### config.mk
export PLATFORM = asap7
export DESIGN_NAME = decoder_nx2n_seq
export DESIGN_NICKNAME = d
export VERILOG_FILES = /design/src/rtl/decoder_nx2n_seq.sv
export SDC_FILE = /design/constraint.sdc
export NUM_CORES = 1
export LEC_CHECK = 0
export ABC_AREA = 1
export BUFFER_PORTS_ARGS = -buffer_cell BUFx2_ASAP7_75t_R
export CORE_MARGIN = 1.5
export CORE_UTILIZATION = 40
export CORNER = BC
export CTS_CLUSTER_SIZE = 40
export DETAILED_ROUTE_END_ITERATION = 12
export HOLD_SLACK_MARGIN = 2.0
export SETUP_SLACK_MARGIN = 15.0
export SYNTH_ARGS = -nofsm -noshare
export SYNTH_HDL_FRONTEND = slang
export SYNTH_SLANG_ARGS = --single-unit
### constraint.sdc
# times in ps, capacitances in fF
create_clock -name clk -period 182 [get_ports clk]
set_input_delay 18.2 -clock clk [delete_from_list [all_inputs] [get_ports clk]]
set_output_delay 18.2 -clock clk [all_outputs]
set_load 0.5 [all_outputs]
### src/rtl/decoder_nx2n_seq.sv
// Registered N-to-2^N one-hot/one-cold decoder.
// Direct mode decodes addr_in on a handshake; sweep mode walks every line with a programmable dwell.
module decoder_nx2n_seq #(
   parameter int N          = 3,
   parameter int HOLD_W     = 4,
   parameter int ACTIVE_LOW = 0
) (
   input  logic                clk,
   input  logic                rst,
   input  logic                en,
   input  logic                mode,
   input  logic [N-1:0]        addr_in,
   input  logic                valid_in,
   input  logic                start,
   input  logic [HOLD_W-1:0]   dwell,
   output logic                ready_out,
   output logic [(1<<N)-1:0]   d_out,
   output logic [N-1:0]        addr_out,
   output logic                busy,
   output logic                done
);

   localparam int W = 1 << N;
   localparam logic [W-1:0] INACTIVE  = (ACTIVE_LOW != 0) ? {W{1'b1}} : {W{1'b0}};
   localparam logic [N-1:0] LAST_ADDR = {N{1'b1}};

   // Handshake: valid_in (direct) or start (sweep) is accepted on a rising edge
   // only while ready_out=1; mode picks which one is honoured, the other is dropped.
   typedef enum logic {
      IDLE  = 1'b0,
      SWEEP = 1'b1
   } state_t;

   state_t              state_q, state_d;
   logic [W-1:0]        d_q, d_d;
   logic [N-1:0]        addr_q, addr_d;
   logic [HOLD_W-1:0]   cnt_q, cnt_d;
   logic [HOLD_W-1:0]   dwell_q, dwell_d;
   logic                done_q, done_d;

   function automatic logic [W-1:0] decode(input logic [N-1:0] a);
      logic [W-1:0] v;
      v    = '0;
      v[a] = 1'b1;
      return (ACTIVE_LOW != 0) ? ~v : v;
   endfunction

   always_ff @(posedge clk or posedge rst) begin
      if (rst) begin
         state_q <= IDLE;
         d_q     <= INACTIVE;
         addr_q  <= '0;
         cnt_q   <= '0;
         dwell_q <= '0;
         done_q  <= 1'b0;
      end else begin
         state_q <= state_d;
         d_q     <= d_d;
         addr_q  <= addr_d;
         cnt_q   <= cnt_d;
         dwell_q <= dwell_d;
         done_q  <= done_d;
      end
   end

   always_comb begin
      state_d = state_q;
      d_d     = d_q;
      addr_d  = addr_q;
      cnt_d   = cnt_q;
      dwell_d = dwell_q;
      done_d  = 1'b0;
      case (state_q)
         IDLE: begin
            if (!en) begin
               d_d = INACTIVE;
            end else if (mode && start) begin
               state_d = SWEEP;
               dwell_d = dwell;
               cnt_d   = '0;
               addr_d  = '0;
               d_d     = decode('0);
            end else if (!mode && valid_in) begin
               addr_d = addr_in;
               d_d    = decode(addr_in);
            end
         end
         SWEEP: begin
            // Abort blanks immediately; address is left where it stopped.
            if (!en) begin
               state_d = IDLE;
               d_d     = INACTIVE;
               cnt_d   = '0;
            end else if (cnt_q == dwell_q) begin
               cnt_d = '0;
               if (addr_q == LAST_ADDR) begin
                  state_d = IDLE;
                  d_d     = INACTIVE;
                  done_d  = 1'b1;
               end else begin
                  addr_d = addr_q + N'(1);
                  d_d    = decode(addr_q + N'(1));
               end
            end else begin
               cnt_d = cnt_q + HOLD_W'(1);
            end
         end
         default: begin
            state_d = IDLE;
            d_d     = INACTIVE;
         end
      endcase
   end

   assign ready_out = (state_q == IDLE);
   assign busy      = (state_q == SWEEP);
   assign d_out     = d_q;
   assign addr_out  = addr_q;
   assign done      = done_q;

endmodule
==> impl_metrics.env, run 1 <==
export IMPL_gr_total_overflow=0
export IMPL_slew_headroom_pct=60.6
export IMPL_setup_slack_ps=8.29
export IMPL_min_period_ps=174
export IMPL_finalSetupViolCount=0
export IMPL_final_nets=251
export IMPL_finalWeightedCongestion=0.497
export IMPL_worstSetupPathType="reg2reg"
export IMPL_p_leak_uw=0.0155
export IMPL_syn_area_per_cell_um2=0.132
export IMPL_outcome="finished, final reports clean"
export IMPL_skew_ps=2.88
export IMPL_routedWlPerCell_um=1.32
export IMPL_tightest_slew_ps=126
export IMPL_path_cells="XOR2x2 > NOR2x1 > NAND2x1 > AO21x1 > BUFx6f > NAND2x1 > NAND2x2"
export IMPL_track_usage_pct=4.47
export IMPL_drtIter0Drc=35
export IMPL_max_freq_mhz=5760
export IMPL_cp_max_fo=8
export IMPL_cpPeakStageDelay_ps=57
export IMPL_cts_tree="built"
export IMPL_drive_above_1_share_pct=34.6
export IMPL_final_antenna_net_count=0
export IMPL_cp_slowest_cell="DFFASRHQNx1"
export IMPL_path_clk_slew_ps=28
export IMPL_grt_max_degree=22
export IMPL_grt_pass1_vias=1427
export IMPL_die_h_um=10.5
export IMPL_die_w_um=10.5
export IMPL_power_density_nw_per_um2=21200
export IMPL_hold_path_class="in2reg"
export IMPL_synth_cell_types=26
export IMPL_worstPathRequired_ps=205
export IMPL_synth_yosys_warnings=1
export IMPL_crit_top_cell="NAND2x1"
export IMPL_die_area_um2=110
export IMPL_yosysTopAreaCell="DFFASRHQNx1"
export IMPL_antenna_diode_count=0
export IMPL_route_vias_total=1526
export IMPL_cap_violations=0
export IMPL_worstSetupStartpointType="flop"
export IMPL_numCtsBuffers=3
export IMPL_core_um2=54.3
export IMPL_synth_area_leaders="DFFASRHQNx1, NAND2x1, NAND2x2"
export IMPL_io_pins=27
export IMPL_cts_buffer_depth=2
export IMPL_clock_tree_root_cell="BUFx2"
export IMPL_hpwl_um=309
export IMPL_post_route_period_util_pct=95.4
export IMPL_syn_inst=171
export IMPL_rows=27
export IMPL_fill_cells=337
export IMPL_syn_area_um2=22.5
export IMPL_grt_pass1_wl_um=653
export IMPL_drt_total_wl_um=383
export IMPL_max_vdd_ir_drop_uv=5090
export IMPL_ys_seq_elements=21
export IMPL_cp_arrival_ps=196
export IMPL_numClockSinks=21
export IMPL_postCtsResizedCells=0
export IMPL_end_kind="flop"
export IMPL_firstDrtPassIters=2
export IMPL_drc=0
export IMPL_start_util_pct=41.5
export IMPL_via_per_inst=5.24
export IMPL_ys_top_cells_by_count="NAND2x1, INVx1, DFFASRHQNx1, NAND2x2, OAI21x1"
export IMPL_clk_latency_ps=35
export IMPL_area_growth_pct=27.0
export IMPL_slew_violations=0
export IMPL_ys_seq_area_share_pct=35.3
export IMPL_finalHoldViolations=0
export IMPL_place_port_buffers=26
export IMPL_synth_most_common_cell="NAND2x1"
export IMPL_ys_flop_type="DFFASRHQNx1"
export IMPL_synthArstFlopShare_pct=100
export IMPL_pre_cts_ws_ps=9.41
export IMPL_htree_levels=1
export IMPL_synthDominantCellAreaShare_pct=35.3
export IMPL_setup_tns_ps=0
export IMPL_rsz0062_at_grt="yes"
[state kept, by name, indices dropped and copies added, names as in the netlist]
signal	cells
d_out	8
addr_out	3
dwell_q	4
cnt_q	4
busy	1
done	1
[worst paths after layout]
| kind | from | slack, ps | cells past startpoint | to |
|---|---|---|---|---|
| min in group asynchronous | rst | 9 | 2 | cnt_q[2] |
| worst min register to register | d_out[0] | 50 | 3 | d_out[0] |
| worst min-delay path | dwell[0] | 6 | 3 | dwell_q[0] |
| max in group asynchronous | rst | 151 | 2 | addr_out[1] |
| worst max-delay path | cnt_q[0] | 8 | 7 | d_out[3] |
| worst max register to register | cnt_q[0] | 8 | 7 | d_out[3] |
[area by class of cell]
type	instances	area [um2]	area share (%)
multi-input cells	116	12.8	44.9
flip-flops and latches	21	7.96	27.8
repair buffers	44	3.47	12.1
well taps	54	1.57	5.50
inverters	31	1.40	4.89
tie cells	21	0.919	3.21
clock buffers	4	0.452	1.58
[kinds of logic (layout without fill, tap and decap cells)]
group / Yosys count / after routing / synth area share (%)
simple gates: 75 / 75 / 33.8
compound gates: 30 / 30 / 15.0
buf+inv: 33 / 79 / 7.51
xor+xnor: 11 / 11 / 8.22
other cells: 1 / 21 / 0.194
flops: 21 / 21 / 35.3
[metal layers]
| metal | part of all wire [%] | wire length, um | track usage (%) |
|---|---|---|---|
| M2 | 42 | 160 | 10.5 |
| M3 | 47 | 181 | 8.34 |
| M4 | 7.8 | 30 | 1.61 |
| M5 | 2.9 | 11 | 1.28 |
| M6 | 0 | 0 | 0 |
| M7 | 0 | 0 | 0 |
[layout by cell type (no fill, tap or decap), drive strengths merged]
master,Yosys,layout
NAND2,47,47
DFFASRHQN,21,21
NAND3,3,3
AND2,4,4
BUF,2,48
AOI21,2,2
OAI22,3,3
TIEHI,1,21
INV,31,31
XNOR2,6,6
AND3,8,8
XOR2,5,5
AO21,7,7
AO22,3,3
OAI21,9,9
NOR2,11,11
OA21,6,6
OR3,2,2
[power by group]
part | total [uW] | internal (uW) | leakage, uW | switching, uW
registers | 199 | 164 | 0.00228 | 34.2
clock network | 116 | 59.7 | 0.000359 | 55.9
logic | 292 | 146 | 0.0128 | 146
[through the flow]
stage               util, %  hold WS [ps]  instance area [um2]  std cells  total power, uW
finish                 52.7          5.78                 28.6        291              606
global route           52.7          4.24                 28.6        291              631
CTS                    52.7          4.72                 28.6        291              611
detailed placement     50.0          34.7                 27.2        275              480
global placement       50.0          34.6                 27.2        275              479
floorplan                 -          23.1                 23.4        191              426
[timing repair]
| item | in CTS | in global routing |
|---|---|---|
| endpoints found under the setup margin | 11 | 13 |
| endpoints found under the hold margin | 4 | 0 |
| pin swaps | 11 | 7 |
| setup buffers | 8 | 0 |
| hold buffers | 4 | 0 |
[worst max-delay path: cells and delay by family (launching register included)]
family          cells  cell delay [ps]
buf+inv             1               17
xor+xnor            1               30
simple gates        4               39
compound gates      1               16
flops               1               57
Note: power is estimated with default switching activity, not from simulation.
==> run 2: changes to the inputs <==
SETUP_SLACK_MARGIN = default   (was 15.0)
==> impl_metrics.env, run 2 (synthesis gave the netlist of run 1 again) <==
export IMPL_outcome="finished, final reports clean"
export IMPL_numClockSinks=21
export IMPL_min_period_ps=175
export IMPL_io_pins=27
export IMPL_start_util_pct=41.5
export IMPL_share_comb_of_total_power_pct=49.8
export IMPL_firstDrtPassIters=2
export IMPL_swShare_pct=40.8
export IMPL_critical_path_top_delay_family="flip-flops"
export IMPL_drtIter0Drc=11
export IMPL_p_leak_uw=0.0151
export IMPL_worstPathRequired_ps=204
export IMPL_die_area_um2=110
export IMPL_cp_slowest_cell="DFFASRHQNx1"
export IMPL_finalSetupViolCount=0
export IMPL_pre_cts_ws_ps=3.24
export IMPL_finalHoldViolations=0
export IMPL_final_antenna_net_count=0
export IMPL_grt_pass1_wl_um=638
export IMPL_final_common_cell="NAND2x1"
export IMPL_clkPwrFrac_pct=14.8
export IMPL_area_growth_pct=25.0
export IMPL_cap_violations=0
export IMPL_setup_slack_ps=6.60
export IMPL_antenna_diode_count=0
export IMPL_max_freq_mhz=5700
export IMPL_multiInputGateArea_um2=12.8
export IMPL_crit_top_cell="NAND2x1"
export IMPL_p_seq_share_pct=35.4
export IMPL_tightest_slew_ps=129
export IMPL_grt_max_degree=22
export IMPL_skew_ps=2.82
export IMPL_register_area_um2=7.96
export IMPL_die_h_um=10.5
export IMPL_rows=27
export IMPL_cpPeakStageDelay_ps=56
export IMPL_place_port_buffers=26
export IMPL_slew_violations=0
export IMPL_clk_latency_ps=34
export IMPL_clock_tree_root_cell="BUFx2"
export IMPL_path_cells="XOR2x2 > NOR2x1 > NAND2x1 > AO21x1 > BUFx6f > NAND2x1 > NAND2x2"
export IMPL_power_density_nw_per_um2=19900
export IMPL_cp_arrival_ps=198
export IMPL_cts_buffer_depth=2
export IMPL_drive_above_1_share_pct=33.5
export IMPL_worstSetupPathType="reg2reg"
export IMPL_worstSetupStartpointType="flop"
export IMPL_cp_max_fo=8
export IMPL_post_route_period_util_pct=96.4
export IMPL_cts_tree="built"
export IMPL_grt_pass1_vias=1440
export IMPL_htree_levels=1
export IMPL_largest_reg_flops=8
export IMPL_drc=0
export IMPL_end_kind="flop"
export IMPL_power_switching_uw=228
export IMPL_gr_total_overflow=0
export IMPL_path_clk_slew_ps=26
export IMPL_fill_cells=314
export IMPL_crit_buf_inv=1
export IMPL_via_per_inst=5.14
export IMPL_track_usage_pct=4.35
export IMPL_die_w_um=10.5
export IMPL_max_vdd_ir_drop_uv=4390
export IMPL_routedWlPerCell_um=1.29
export IMPL_rsz0062_at_grt="no"
export IMPL_p_int_uw=332
export IMPL_setup_tns_ps=0
export IMPL_finalWeightedCongestion=0.492
export IMPL_slew_headroom_pct=59.7
export IMPL_hold_path_class="in2reg"
export IMPL_final_nets=247
export IMPL_hpwl_um=305
export IMPL_core_um2=54.3
export IMPL_numCtsBuffers=3
export IMPL_mostFrequentLayoutCells="NAND2x1, BUFx2, INVx1"
export IMPL_route_vias_total=1476
export IMPL_drt_total_wl_um=369
-- run 2: cell count changes in the layout (fill, tap and decap cells not counted), sizes merged --
cell	delta
BUF	-4
-- run 2: power groups by stage --
stage                     combinational (uW)  sequential (uW)  clock (uW)
after CTS                                274              201        85.7
after global placement                   272              205           0
final                                    279              198        82.6
after floorplan                          221              205           0
after global routing                     293              201        91.3
after detailed placement                 271              205           0
-- run 2: timing repair --
action	CTS	global route
endpoints found under the hold margin	4	0
setup buffers	0	5
hold buffers	4	0
resized for setup	0	0
endpoints found under the setup margin	0	11
-- run 2: metal layers --
| metal | routed length [um] | GRT usage [%] |
|---|---|---|
| M2 | 162 | 9.92 |
| M3 | 167 | 8.34 |
| M4 | 26 | 1.68 |
| M5 | 12 | 1.25 |
| M6 | 0 | 0 |
| M7 | 0 | 0 |
-- run 2: final timing paths --
path | from | slack [ps] | endpoint | cells after the start
setup / recovery | dwell_q[2] | 7 | d_out[4] | 7
hold / removal | dwell[2] | 7 | dwell_q[2] | 3
setup reg to reg | dwell_q[2] | 7 | d_out[4] | 7
hold reg to reg | d_out[3] | 50 | d_out[3] | 3
max in group asynchronous | rst | 150 | d_out[4] | 2
min in group asynchronous | rst | 11 | cnt_q[3] | 2
-- run 2: layout make-up --
type,instances,area share (%)
Inverter,31,4.97
Multi-Input combinational cell,116,45.6
Tap cell,54,5.59
Sequential cell,21,28.3
Timing Repair Buffer,40,11.3
Tie cell,21,3.26
Clock buffer,4,1.04
-- run 2: worst register-to-register path, stage by stage (launching register included) --
cell         delay (ps)
DFFASRHQNx1          56
XOR2x2               32
NOR2x1                9
NAND2x1              12
AO21x1               17
BUFx6f               16
NAND2x1              14
NAND2x2               8
-- run 2: per-stage QoR --
stage	std cells	instance area (um2)	power, uW	utilization [%]	hold WS, ps
after global routing	287	28.2	586	51.8	4.94
after global placement	274	27.1	477	49.8	34.5
after detailed placement	274	27.1	477	49.8	34.7
after floorplan	191	23.4	426	-	23.1
final	287	28.2	560	51.8	6.97
after CTS	282	27.7	561	50.9	6.37
==> run 3: changes to the inputs <==
CORE_UTILIZATION = 57   (was 40)
PLACE_DENSITY = 0.81   (was default)
==> impl_metrics.env, run 3 (synthesis gave the netlist of run 1 again) <==
export IMPL_outcome="finished, final reports clean"
export IMPL_gr_total_overflow=0
export IMPL_start_util_pct=60.5
export IMPL_slew_violations=0
export IMPL_route_vias_total=1524
export IMPL_post_route_period_util_pct=97.4
export IMPL_place_port_buffers=26
export IMPL_largest_reg_flops=8
export IMPL_finalHoldViolations=0
export IMPL_area_growth_pct=22.9
export IMPL_worstSetupStartpointType="flop"
export IMPL_holdPathStages=3
export IMPL_finalWeightedCongestion=0.508
export IMPL_power_density_nw_per_um2=20300
export IMPL_final_antenna_net_count=0
export IMPL_grt_max_degree=22
export IMPL_p_leak_uw=0.0148
export IMPL_max_freq_mhz=5640
export IMPL_final_nets=245
export IMPL_track_usage_pct=5.74
export IMPL_die_w_um=9.29
export IMPL_p_seq_share_pct=35.5
export IMPL_numClockSinks=21
export IMPL_p_int_uw=333
export IMPL_pre_cts_ws_ps=7.70
export IMPL_register_area_um2=7.96
export IMPL_rr_worst_depth=7
export IMPL_placedCellCount=264
export IMPL_drive_above_1_share_pct=32.9
export IMPL_clock_tree_root_cell="BUFx2"
export IMPL_tightest_slew_ps=126
export IMPL_worstPathRequired_ps=204
export IMPL_slew_headroom_pct=60.6
export IMPL_routedWlPerCell_um=1.37
export IMPL_end_kind="flop"
export IMPL_max_vdd_ir_drop_uv=8180
export IMPL_die_h_um=9.29
export IMPL_hold_path_class="in2reg"
export IMPL_core_um2=37.2
export IMPL_numCtsBuffers=3
export IMPL_setup_slack_ps=4.65
export IMPL_total_power_uw=563
export IMPL_io_pins=27
export IMPL_multiInputGateArea_um2=12.8
export IMPL_antenna_diode_count=0
export IMPL_hpwl_um=322
export IMPL_via_per_inst=5.54
export IMPL_die_area_um2=86.2
export IMPL_rows=22
export IMPL_mostFrequentLayoutCells="NAND2x1, BUFx2, INVx1"
export IMPL_wl_m3_um=187
export IMPL_grt_pass1_wl_um=656
export IMPL_drc=0
export IMPL_finalSetupViolCount=0
export IMPL_cts_tree="built"
export IMPL_drt_total_wl_um=378
export IMPL_cap_violations=0
export IMPL_fin_util_pct=74.4
export IMPL_skew_ps=2.37
export IMPL_firstDrtPassIters=3
export IMPL_clk_latency_ps=34
export IMPL_swShare_pct=40.9
export IMPL_worstSetupPathType="reg2reg"
export IMPL_m2Wirelength_um=142
export IMPL_clkPwrFrac_pct=14.4
export IMPL_power_switching_uw=231
export IMPL_fill_cells=200
export IMPL_cts_buffer_depth=2
export IMPL_min_period_ps=177
export IMPL_final_common_cell="NAND2x1"
export IMPL_fin_cells=275
export IMPL_cp_arrival_ps=199
export IMPL_path_clk_slew_ps=25
export IMPL_share_comb_of_total_power_pct=50.2
export IMPL_dr_wl_m4_um=37
export IMPL_htree_levels=1
export IMPL_cp_max_fo=8
export IMPL_grt_pass1_vias=1495
export IMPL_drtIter0Drc=63
run 3: cell types whose count changed in the layout (fill, tap and decap cells not counted):
cell / previous run / this run
BUFx3: 8 / 6
run 3: path summary, 6_finish.rpt:
check | from | endpoint | slack, ps
max reg2reg | dwell_q[3] | d_out[7] | 5
max | dwell_q[3] | d_out[7] | 5
max in group asynchronous | rst | addr_out[0] | 150
min reg2reg | d_out[3] | d_out[3] | 51
min | dwell[3] | dwell_q[3] | 7
min in group asynchronous | rst | done | 10
run 3: worst max-delay path, stage by stage, from the launching register on:
cell         delay [ps]
DFFASRHQNx1          57
XNOR2x1              24
NAND2x2               9
NOR2x2               13
NOR2x2               13
NOR2x2               20
NAND2x1              15
NAND2x2              11
run 3: per-layer routing:
metal	up-vias	GRT usage (%)	share of wire, %
M1	616	-	-
M4	16	2.35	9.8
M3	85	11.4	49
M6	0	0	0
M2	807	12.6	38
M7	-	0	0
M5	0	1.65	2.9
run 3: power by group through the flow:
| stage | logic, uW | clock network (uW) | registers [uW] |
|---|---|---|---|
| 2_1_floorplan | 221 | 0 | 205 |
| 3_3_place_gp | 264 | 0 | 204 |
| 3_5_place_dp | 268 | 0 | 205 |
| 4_1_cts | 271 | 82.7 | 201 |
| 5_1_grt | 295 | 87.6 | 202 |
| 6_report | 283 | 80.8 | 200 |
run 3: metrics by stage:
stage | TNS [ps] | hold WS (ps) | instance area [um2]
floorplan | 0 | 23.1 | 23.4
global placement | 0 | 34.6 | 26.8
detailed placement | 0 | 34.9 | 26.8
CTS | 0 | 7.15 | 27.4
global route | -0.0175 | 6.14 | 27.7
finish | 0 | 7.27 | 27.7
run 3: layout make-up:
class,instances,share of cell area (%)
Timing Repair Buffer,38,10.8
Clock buffer,4,1.05
Multi-Input combinational cell,116,46.3
Inverter,31,5.06
Tie cell,21,3.32
Sequential cell,21,28.8
Tap cell,44,4.63
run 3: repair_timing:
| item | in CTS | in global routing |
|---|---|---|
| hold endpoints to repair | 4 | 0 |
| hold buffers | 4 | 0 |
| endpoints found under the setup margin | 0 | 4 |
| setup buffers | 0 | 3 |
| gates resized for setup | 0 | 0 |
